===== src/rtl/sbox_byte_sequencer.sv =====
// sbox_byte_sequencer
//   Streams the NBYTES shared bytes of an AES state, one per cycle, through an
//   external pipelined DOM-masked S-box and collects the shared outputs into a
//   result register, then pulses DonexSO. Shares are never recombined here.
// Ports
//   ClkxCI      clock, rising edge
//   RstxBI      asynchronous active-low reset
//   StartxSI    start request, honoured only in IDLE
//   StatexDI    byte b share s at [(b*SHARES+s)*8 +: 8], sampled with start
//   BusyxSO     high while a run is in progress (state != IDLE)
//   DonexSO     one-cycle pulse once every byte has been captured
//   ResultxDO   shared S-box outputs, same packing as StatexDI
//   SboxInxDO   registered S-box input, share s at [s*8 +: 8]
//   SboxOutxDI  S-box output, SBOX_LATENCY cycles after the matching input
//   RandEnxSO   advances the fresh-mask PRNG while the S-box pipe is in use
module sbox_byte_sequencer #(
  parameter int SHARES       = 2,
  parameter int NBYTES       = 16,
  parameter int SBOX_LATENCY = 5
) (
  input  logic                       ClkxCI,
  input  logic                       RstxBI,
  input  logic                       StartxSI,
  input  logic [8*SHARES*NBYTES-1:0] StatexDI,
  output logic                       BusyxSO,
  output logic                       DonexSO,
  output logic [8*SHARES*NBYTES-1:0] ResultxDO,
  output logic [8*SHARES-1:0]        SboxInxDO,
  input  logic [8*SHARES-1:0]        SboxOutxDI,
  output logic                       RandEnxSO
);

  localparam int W  = 8 * SHARES;
  localparam int CW = (NBYTES > 1) ? $clog2(NBYTES) : 1;
  localparam logic [CW-1:0] LAST = CW'(NBYTES - 1);

  typedef enum logic [1:0] {IDLE, FEED, DRAIN, DONE} state_e;

  // Tag travelling alongside each S-box input so the output can be steered
  // into the right result byte without knowing anything about the S-box.
  typedef struct packed {
    logic          vld;
    logic [CW-1:0] idx;
  } tag_t;

  state_e                      state, state_nxt;
  logic [NBYTES*W-1:0]         pend;     // bytes not yet issued, next one in the low slot
  logic [CW-1:0]               cnt;
  logic [W-1:0]                sbox_in;
  tag_t                        tag_cur;
  tag_t [SBOX_LATENCY:1]       tag_pipe;
  tag_t                        head;
  logic [NBYTES-1:0][W-1:0]    result;

  // ---------------------------------------------------------------- FSM
  always_ff @(posedge ClkxCI or negedge RstxBI)
    if (!RstxBI) state <= IDLE;
    else         state <= state_nxt;

  always_comb begin
    state_nxt = state;
    case (state)
      IDLE:    if (StartxSI) state_nxt = FEED;
      FEED:    if (cnt == LAST) state_nxt = DRAIN;
      DRAIN:   if (head.vld && head.idx == LAST) state_nxt = DONE;
      DONE:    state_nxt = IDLE;
      default: state_nxt = IDLE;
    endcase
  end

  assign BusyxSO   = (state != IDLE);
  assign DonexSO   = (state == DONE);
  assign RandEnxSO = (state == FEED) || (state == DRAIN);

  // ---------------------------------------------------------------- feed
  // The S-box input register is loaded one edge ahead of the cycle it is
  // shown in, so byte 0 is picked straight off StatexDI at the start edge and
  // the remaining bytes are shifted down out of pend one per FEED cycle.
  always_ff @(posedge ClkxCI or negedge RstxBI)
    if (!RstxBI) begin
      pend    <= '0;
      cnt     <= '0;
      sbox_in <= '0;
    end else begin
      case (state)
        IDLE: begin
          if (StartxSI) begin
            sbox_in <= StatexDI[W-1:0];
            pend    <= StatexDI >> W;
            cnt     <= '0;
          end else begin
            sbox_in <= '0;
          end
        end
        FEED: begin
          cnt     <= cnt + CW'(1);
          pend    <= pend >> W;
          sbox_in <= (cnt == LAST) ? '0 : pend[W-1:0];
        end
        default: sbox_in <= '0;
      endcase
    end

  assign SboxInxDO = sbox_in;

  // ---------------------------------------------------------------- tags
  always_comb begin
    tag_cur     = '0;
    tag_cur.vld = (state == FEED);
    tag_cur.idx = cnt;
  end

  always_ff @(posedge ClkxCI or negedge RstxBI)
    if (!RstxBI) begin
      tag_pipe <= '0;
    end else begin
      tag_pipe[1] <= tag_cur;
      for (int i = 2; i <= SBOX_LATENCY; i++) tag_pipe[i] <= tag_pipe[i-1];
    end

  // Head tag lines up with SboxOutxDI of the same cycle.
  assign head = tag_pipe[SBOX_LATENCY];

  // ---------------------------------------------------------------- capture
  for (genvar b = 0; b < NBYTES; b++) begin : g_cap
    always_ff @(posedge ClkxCI or negedge RstxBI)
      if (!RstxBI)                                result[b] <= '0;
      else if (head.vld && head.idx == CW'(b))    result[b] <= SboxOutxDI;
  end

  assign ResultxDO = result;

endmodule


===== config.mk =====
export PLATFORM = asap7
export DESIGN_NAME = sbox_byte_sequencer
export DESIGN_NICKNAME = d
export VERILOG_FILES = /design/src/rtl/sbox_byte_sequencer.sv
export SDC_FILE = /design/constraint.sdc
export NUM_CORES = 1
export LEC_CHECK = 0
export ABC_AREA = 1
export BUFFER_PORTS_ARGS = -buffer_cell BUFx2_ASAP7_75t_R
export CAP_MARGIN = 40
export CORE_UTILIZATION = 54
export CORNER = BC
export CTS_BUF_LIST = BUFx2_ASAP7_75t_R
export DETAILED_ROUTE_END_ITERATION = 12
export PLACE_DENSITY = 0.81
export SLEW_MARGIN = 30
export SYNTH_ARGS = -nofsm -noshare
export SYNTH_HDL_FRONTEND = slang
export SYNTH_SLANG_ARGS = --single-unit

===== constraint.sdc =====
# times in ps, capacitances in fF
create_clock -name ClkxCI -period 180 [get_ports ClkxCI]
set_input_delay 18 -clock ClkxCI [delete_from_list [all_inputs] [get_ports ClkxCI]]
set_output_delay 18 -clock ClkxCI [all_outputs]
set_load 1 [all_outputs]

==> results of run 1 <==
[cells by family (layout without fill, tap and decap cells)]
logic type      after synthesis  in the layout  share of synthesized area [%]
simple gates               1116           1116                           25.0
flops                       543            543                           45.4
compound gates              810            810                           19.3
buf+inv                     810           2990                           10.3
xor+xnor                      3              3                          0.106
other cells                   1            543                        0.00964
[critical path, cell delays in order, from the launching register on]
cell and delay [ps]:
DFFASRHQNx1 49, BUFx6f 17, BUFx12f 12, XNOR2x2 25, INVx2 7, BUFx6f 13
[through the flow]
step	util [%]	setup slack [ps]	total power, mW	instance area [µm²]	instances
2_1_floorplan	-	2.48	18.7	477	3825
3_3_place_gp	63.6	2.21	21.5	531	4616
3_5_place_dp	63.6	1.47	21.6	531	4616
4_1_cts	75.0	-47.0	25.5	627	5834
5_1_grt	81.0	-58.8	29.8	677	6273
6_report	81.0	-51.3	29.4	677	6273
[power groups by stage]
stage          logic (mW)  registers, mW  clock network, mW
6_report             17.9           8.68               2.77
4_1_cts              14.4           8.48               2.66
3_5_place_dp         13.1           8.52                  0
5_1_grt              18.2           8.72               2.86
3_3_place_gp         13.0           8.51                  0
2_1_floorplan        10.4           8.33                  0
[cell usage after synthesis, drive strengths merged]
master     count
INV          549
DFFASRHQN    543
NAND2        539
NOR2         377
AOI21        355
BUF          261
AO21         243
OAI21        211
NOR3         132
NAND3         66
AND2           2
XNOR2          2
OAI22          1
TIEHI          1
XOR2           1
[registers in the layout, summed over array words and instances, names as in the netlist]
signal,cells
cnt,4
head,5
SboxInxDO,16
pend,240
ResultxDO,256
tag_pipe,20
state,2
[final timing paths]
kind                            slack [ps]                         to  cells after the start
worst max-delay path                   -51                  RandEnxSO                      5
worst min-delay path                     6       pend[22]$_DFFE_PN0P_                      8
worst max register to register         -32      pend[157]$_DFFE_PN0P_                      9
worst min register to register          26     tag_pipe[12]$_DFF_PN0_                      1
max in group asynchronous               67      pend[107]$_DFFE_PN0P_                      6
min in group asynchronous               12  ResultxDO[63]$_DFFE_PN0P_                      5
[per-layer routing]
layer	up-vias	global-route usage (%)	wire length, µm
M7	-	0.0981	73
M6	28	0.00645	42
M5	55	6.06	1390
M4	1349	5.79	3120
M3	6325	37.7	8990
M2	23454	35.7	4240
M1	14890	-	-
[layout make-up]
cell class	instances	area (µm²)	area share [%]
Sequential cell	543	206	30.4
Multi-Input combinational cell	1929	204	30.1
Timing Repair Buffer	2294	199	29.4
Inverter	549	26.1	3.85
Tie cell	543	23.8	3.51
Clock buffer	130	9.48	1.40
Tap cell	268	7.81	1.15
Clock inverter	17	1.05	0.155
[repair_timing]
action,CTS,global route
gates resized for setup,198,234
setup buffers,95,60
endpoints found under the setup margin,242,734
cloned,2,48
pin swaps,25,86
hold buffers,974,332
hold endpoints to repair,1057,138
==> results.toml, run 1 <==
[status]
status = "complete, but fails checks"
violations = "setup timing"

[cts]
h-tree-depth = 3
cts_buffer_depth = 3
clkLatencyLatePin_ps = 91
numCtsBuffers = 94
clock_sinks = 543
clk_pin_slew_ps = 20
tritoncts = "built"
clock-root-buffer = "BUFx2"

[yosys]
syn_area_per_cell_um2 = 0.138
ys_seq_area_share_pct = 45.4
yosys.area.top_type = "DFFASRHQNx1"
netlist_area_um2 = 454
yosysTopAreaCellShare_pct = 45.4
synth_seq_cells = 543
ys_top_cells_by_area = "DFFASRHQNx1 (45%), NAND2x1 (10%), AOI21x1 (9.1%)"
yosysWarnings = 1
netlist_instances = 3283
synth_cell_type_count = 26

[power_and_ir_drop]
p_per_area_nw_per_um2 = 43400
p_clk_share_pct = 9.4
p_seq_share_pct = 29.5
leakagePower_nw = 357
vdd_drop_max_uv = 20200
p_int_mw = 16.1
combPwrFrac_pct = 61.0
power_switching_mw = 13.3
switching_share_pct = 45.2

[placed_design]
place.gp.congestion = 0.590
io_buffers = 549
hpwl_um = 8450

[timing]
setup_tns_ps = -6075
hold_viol = 0
worst_slew_pin_slew_ps = 195
timing.fmax_ghz = 4.32
holdWs_ps = 6.05
setup-violations-final = 323
fin_crit_sh_pct = 128
clock_skew_ps = 10.0
slew_headroom_pct = 39.1
min_period_ps = 231
fin_ws_ps = -51.3
rsz0062_at_grt = "yes"
drv_slew = 0

[hold_path]
hold_path.class = "in2reg"
hp-start = "StatexDI[38]"

[critical_path]
r2r_start = "state[1]$_DFFE_PN0P_"
worstPathArrival_ps = 213
crit_type = "reg2out"
worstPathRequired_ps = 162
startpoint = "state[1]$_DFFE_PN0P_"
worst_setup_path_end_kind = "output pin"
startpoint_type = "flop"
critPathMaxFanout = 3

[routing]
routed_wl_um = 17800
num_vias = 46101
firstDrtPassIters = 6
drt_iter0_drc = 1241
ant_nets = 0
remaining_drc_errors = 0
wl_per_cell_um = 2.85
avgViaCountPerCell = 7.35

[floorplanning]
die_y_um = 31.0
start_util_pct = 54.3
rows = 107
die_area_um2 = 960
io_pins = 550
fp.dieW_um = 31.0
fp.coreArea_um2 = 836

[finish]
final_common_cell = "BUFx2"
fillers = 2587
syn2layout_area_growth_pct = 49.3
final_cell_mix = "BUFx2 (1954), DFFASRHQNx1 (543), TIEHIx1 (543)"
final_nets = 6229
n_antenna_cell = 0
drive_above_1_share_pct = 44.0

[grt]
gr-total-overflow = 0
grt_pass1_wl_um = 21100
grt_pass1_vias = 37575
grt_max_degree = 76
grt_usage_pct = 17.4

[run]
cap_violations = 0
Note: power is estimated with default switching activity, not from simulation.
==> run 2: changes to the inputs <==
Settings changed: ABC_AREA 1 to not set, CORE_UTILIZATION 54 to 52, PLACE_DENSITY 0.81 to 0.79.
==> run 2 against run 1 <==
- the run still ends with setup timing unresolved
- worst setup slack gained 4.2 ps
- first-iteration DRC count rose by 17%
- critical endpoint is now pend[66]$_DFFE_PN0P_
- maximum frequency rose by 1.9%
- critical path type is now reg2reg
- global-route usage up 0.66 points
- worst hold slack worse by 3.2 ps
- critical path depth grew 4
==> results.toml, run 2 <==
[timing]
worst_slew_pin_slew_ps = 113
fin_ws_ps = -47.1
fin_crit_sh_pct = 126
drv_slew = 0
min_period_ps = 227
slew_headroom_pct = 64.5
rsz0062_at_grt = "yes"
setup-violations-final = 451
clock_skew_ps = 12.6
hold_viol = 0
timing.fmax_ghz = 4.40

[yosys]
synth_cell_type_count = 30
synthArstFlopShare_pct = 100
yosysWarnings = 1
synth_seq_cells = 543
netlist_area_um2 = 376
synthFlopType = "DFFASRHQNx1"
yosys.area.top_type = "DFFASRHQNx1"
synth_most_common_cell = "INVx1"
ys_top_cells_by_area = "DFFASRHQNx1 (55%), AOI21x1 (6.9%), OA211x2 (6.9%)"
yosysTopAreaCellShare_pct = 54.7
synthTopCellsByCount = "INVx1 (557), DFFASRHQNx1 (543), OR3x1 (226), AOI21x1 (223), OA211x2 (223)"
syn_area_per_cell_um2 = 0.147
ys_seq_area_share_pct = 54.7
netlist_instances = 2567

[floorplanning]
die_area_um2 = 836
fp.coreArea_um2 = 717
io_pins = 550
die_y_um = 28.9
fp.dieW_um = 28.9
rows = 99
start_util_pct = 52.5

[routing]
firstDrtPassIters = 5
num_vias = 41092
routed_wl_um = 16000
drt_iter0_drc = 1453
wl_per_cell_um = 2.94
avgViaCountPerCell = 7.54
remaining_drc_errors = 0
ant_nets = 0

[critical_path]
r2r_start = "state[0]$_DFFE_PN0P_"
critPathMaxFanout = 10
crit_type = "reg2reg"
worstPathRequired_ps = 248
r2r-end = "pend[66]$_DFFE_PN0P_"
startpoint = "state[0]$_DFFE_PN0P_"
worstPathArrival_ps = 296
ff2ff_setup_slack_ps = -47
startpoint_type = "flop"
worst_setup_path_end_kind = "flop"
r2r_cells = 9

[run]
cap_violations = 0

[finish]
final_nets = 5412
utilization_pct = 81.5
fin_area_um2 = 584
syn2layout_area_growth_pct = 55.2
final_cells = 5447
n_antenna_cell = 0
final_cell_mix = "BUFx2 (1935), INVx1 (556), DFFASRHQNx1 (543), TIEHIx1 (543), OR3x1 (226)"
final_common_cell = "BUFx2"
drive_above_1_share_pct = 52.6
largest_register_ffs = 256

[grt]
grt_pass1_vias = 32369
grt_pass1_wl_um = 18900
gr-total-overflow = 0
grt_max_degree = 62
grt_usage_pct = 18.1

[status]
violations = "setup timing"
status = "complete, but fails checks"

[cts]
numCtsBuffers = 93
clk_pin_slew_ps = 23
h-tree-depth = 3
tritoncts = "built"
clock-root-buffer = "BUFx2"
cts_buffer_depth = 3
clkLatencyLatePin_ps = 91
clock_sinks = 543

[hold_path]
hold_path.class = "in2reg"
hp-start = "StatexDI[153]"
hold_depth = 8
min_to = "pend[137]$_DFFE_PN0P_"

[power_and_ir_drop]
vdd_drop_max_uv = 20300
leakagePower_nw = 299
fin_total_pwr_mw = 25.6
p_per_area_nw_per_um2 = 43800

[placed_design]
placed_cells = 3855
place.gp.congestion = 0.577
post-place-ws_ps = -16.0
hpwl_um = 7180
placed_area_um2 = 447
io_buffers = 549
[run 2: changes by cell type after synthesis, sizes merged, moves of 111 or more]
| cell | before | now |
|---|---|---|
| NOR3 | 132 | 0 |
| OA211 | 0 | 223 |
| OA21 | 0 | 111 |
| OR3 | 0 | 226 |
| OAI21 | 211 | 2 |
| NOR2 | 377 | 141 |
| AOI21 | 355 | 223 |
| NAND2 | 539 | 109 |
[run 2: worst max-delay path by stage]
stage | endpoint | slack [ps]
floorplan | ResultxDO[128]$_DFFE_PN0P_ | 0.02
global placement | pend[212]$_DFFE_PN0P_ | -14
detailed placement | pend[194]$_DFFE_PN0P_ | -16
CTS | RandEnxSO | -42
global route | pend[52]$_DFFE_PN0P_ | -49
finish | pend[66]$_DFFE_PN0P_ | -47
[run 2: metal layers]
metal | vias to the layer above | wire length, µm | GRT usage (%)
M1 | 12864 | - | -
M2 | 20282 | 3660 | 37.5
M3 | 6375 | 7770 | 38.9
M4 | 1524 | 3080 | 6.15
M5 | 47 | 1450 | 6.07
M6 | 0 | 29 | 0.0887
M7 | - | 0 | 0.234
[run 2: worst max-delay path: stages, from the launching register on]
cell and delay (ps):
DFFASRHQNx1 49, BUFx3 18, BUFx6f 14, INVx5 5
OA21x2 27, BUFx6f 19, BUFx12f 16, BUFx12f 15
OA211x2 28, AOI21x1 11
[run 2: stage by stage]
stage          TNS (ps)  hold WS, ps
6_report         -10618         2.84
5_1_grt          -13769        -1.93
4_1_cts           -8817        -38.6
3_5_place_dp      -1659         31.1
3_3_place_gp      -1299         30.9
2_1_floorplan         0         1.10
[run 2: timing repair]
action / 4_1_cts / 5_1_grt
gates cloned: 70 / 20
setup buffers: 36 / 51
hold endpoints to repair: 1060 / 444
hold buffers: 826 / 449
pin swaps: 126 / 106
endpoints found under the setup margin: 541 / 756
resized for setup: 291 / 185
[run 2: layout make-up]
class / count / area, µm²
sequential: 543 / 206
timing repair buffer: 2130 / 181
fill: 2330 / 133
multi-input combinational: 1258 / 130
inverter: 562 / 25.1
tie: 543 / 23.8
clock buffer: 136 / 9.91
tap: 248 / 7.23
clock inverter: 21 / 1.27
timing repair inverter: 6 / 0.773
[run 2: logic make-up after synthesis]
| logic type | count (synthesis) | synth area share [%] |
|---|---|---|
| buffers and inverters | 765 | 11.6 |
| AO/OA/AOI/OAI | 745 | 21.6 |
| flip-flops | 543 | 54.7 |
| AND/OR/NAND/NOR | 512 | 12.1 |
| XOR/XNOR | 1 | 0.0426 |
| other | 1 | 0.0116 |
[run 2: report_power, final]
part / internal (mW) / switching (mW) / total [mW]
Clock: 1.02 / 1.83 / 2.85
Combinational: 7.39 / 6.45 / 13.8
Sequential: 7.12 / 1.80 / 8.92
Total: 15.5 / 10.1 / 25.6
==> run 3: changes to the inputs <==
Settings changed: PLACE_DENSITY 0.79 to 0.85.
==> run 3 against run 2 <==
- the run still ends with setup timing unresolved
- global-route usage rose by 0.76 points
- worst setup slack got worse by 14 ps
- combinational power rose by 16%
- clock skew rose by 0.33 ps
- die area did not move
- critical path depth rose by 1
- maximum frequency fell by 5.6%
- sequential cell count did not move
- core utilization rose by 4.8 points
- design area rose by 5.9%
- power rose by 9.2%
- via count rose by 13%
- critical path type unchanged
- critical endpoint is now pend[16]$_DFFE_PN0P_
==> results.toml, run 3 (synthesis gave the netlist of run 2 again) <==
[status]
status = "complete, but fails checks"
violations = "setup timing"

[critical_path]
critPathMaxFanout = 12
startpoint_type = "flop"
crit_type = "reg2reg"
cp_num_buf_inv = 7
r2r-end = "pend[16]$_DFFE_PN0P_"
r2r_cells = 10
cpPeakStageDelay_ps = 50
crit_chain = "BUFx3, BUFx6f, INVx5, BUFx6f, NAND2x2, BUFx6f, INVx8, BUFx12f, OA211x2, AOI21x1"
path_delay_family = "buffers and inverters"
worst_setup_path_end_kind = "flop"
worst_path_most_repeated_cell = "BUFx6f"
worstPathRequired_ps = 250
ff2ff_setup_slack_ps = -61
worstPathArrival_ps = 311
crit_slowest_cell = "DFFASRHQNx1"
r2r_start = "state[0]$_DFFE_PN0P_"

[grt]
grt_max_degree = 56
gr-total-overflow = 0
grt_pass1_vias = 33226
grt_pass1_wl_um = 19500
grt_usage_pct = 18.8

[hold_path]
hp-start = "StatexDI[215]"
hold_path.class = "in2reg"
hold_depth = 8
min_to = "pend[199]$_DFFE_PN0P_"

[timing]
timing.fmax_ghz = 4.16
fin_ws_ps = -60.6
hold_viol = 0
fin_crit_sh_pct = 134
clock_skew_ps = 12.9
worst_slew_pin_slew_ps = 88.8
drv_slew = 0
setup_tns_ps = -13737
min_period_ps = 241
rsz0062_at_grt = "yes"
setup-violations-final = 555
slew_headroom_pct = 72.3

[finish]
final_cells = 5778
syn2layout_area_growth_pct = 64.4
final_nets = 5742
multiInputGateArea_um2 = 130
drive_above_1_share_pct = 55.7
fin_area_um2 = 619
final_cell_mix = "BUFx2 (1770), BUFx3 (587), INVx1 (555)"
final_common_cell = "BUFx2"
ff_latch_area_um2 = 206
fillers = 1651
largest_register_ffs = 256
n_antenna_cell = 0

[power_and_ir_drop]
vdd_drop_max_uv = 24400
p_int_mw = 16.8
leakagePower_nw = 340
fin_total_pwr_mw = 28.0
combPwrFrac_pct = 57.4
p_clk_share_pct = 10.8
switching_share_pct = 39.9
p_seq_share_pct = 31.8
p_per_area_nw_per_um2 = 45200
power_switching_mw = 11.2

[cts]
clkLatencyLatePin_ps = 98
numCtsBuffers = 92
clock-root-buffer = "BUFx2"
cts_buffer_depth = 3
tritoncts = "built"
clock_sinks = 543
h-tree-depth = 3
clk_pin_slew_ps = 24

[floorplanning]
fp.coreArea_um2 = 717
fp.dieW_um = 28.9
die_area_um2 = 836
io_pins = 550
start_util_pct = 52.5
die_y_um = 28.9
rows = 99

[placed_design]
hpwl_um = 7370
place.gp.congestion = 0.578
placed_cells = 3865
placed_area_um2 = 448
post-place-ws_ps = -4.73
io_buffers = 549

[run]
cap_violations = 0

[routing]
routed_wl_um = 19900
ant_nets = 0
wl_per_cell_um = 3.45
remaining_drc_errors = 0
drt_iter0_drc = 1672
avgViaCountPerCell = 8.01
firstDrtPassIters = 5
num_vias = 46297
-- run 3: cell types whose count changed in the layout (fill, tap and decap cells not counted), moves of 6 or more --
cell,delta
BUFx6f,-6
BUFx12f,+15
NAND2x1,-7
BUFx2,-165
BUFx4f,+8
BUFx3,+476
NAND2x2,+7
-- run 3: cell type report --
type / count / area share, %
clock inverter: 25 / 0.311
clock buffer: 132 / 1.56
tap: 248 / 1.17
timing repair buffer: 2464 / 34.7
inverter: 562 / 4.02
multi-input combinational: 1258 / 21.1
sequential: 543 / 33.3
tie: 543 / 3.84
timing repair inverter: 3 / 0.0589
-- run 3: metal layers --
metal	wire, µm	up-vias	track usage, %	part of all wire (%)
M3	9520	8109	41.2	48
M7	143	-	0.241	0.72
M1	-	13525	-	-
M6	102	61	0.118	0.51
M4	3830	2285	7.12	19
M2	3850	22159	36.6	19
M5	2460	158	7.36	12
-- run 3: power by group through the flow --
stage                     Combinational [mW]  Clock (mW)  Sequential, mW
after global placement                  9.59           0            8.78
after detailed placement                9.73           0            8.79
final                                   16.0        3.02            8.90
after global routing                    16.1        3.05            8.89
after floorplan                         7.70           0            8.51
after CTS                               11.4        2.72            8.62
-- run 3: worst max path at each step --
stage,start,end,slack (ps),depth (start not counted)
floorplan,head[0]$_DFF_PN0_,ResultxDO[128]$_DFFE_PN0P_,0.02,6
global placement,state[0]$_DFFE_PN0P_,pend[114]$_DFFE_PN0P_,-5,5
detailed placement,state[0]$_DFFE_PN0P_,pend[114]$_DFFE_PN0P_,-5,5
CTS,state[0]$_DFFE_PN0P_,RandEnxSO,-51,4
global route,state[0]$_DFFE_PN0P_,RandEnxSO,-66,4
finish,state[0]$_DFFE_PN0P_,pend[16]$_DFFE_PN0P_,-61,10
-- run 3: metrics by stage --
step / hold WS, ps / utilization, %
2_1_floorplan: 1.10 / -
3_3_place_gp: 30.9 / 62.4
3_5_place_dp: 31.3 / 62.4
4_1_cts: -43.2 / 74.5
5_1_grt: -0.503 / 86.3
6_report: 4.04 / 86.3
-- run 3: worst min-delay path, stage by stage --
cell and delay, ps:
BUFx2 11, BUFx2 12, BUFx2 13, BUFx2 13, INVx1 7, BUFx2 14
OA211x2 19, AOI21x1 6
-- run 3: repair_timing --
action                      CTS  global route
hold buffers                828           520
pin swaps                    10            81
setup endpoints to repair   612           711
resized for setup           170           568
cloned                       24            81
hold endpoints to repair   1025           262
setup buffers                75           234
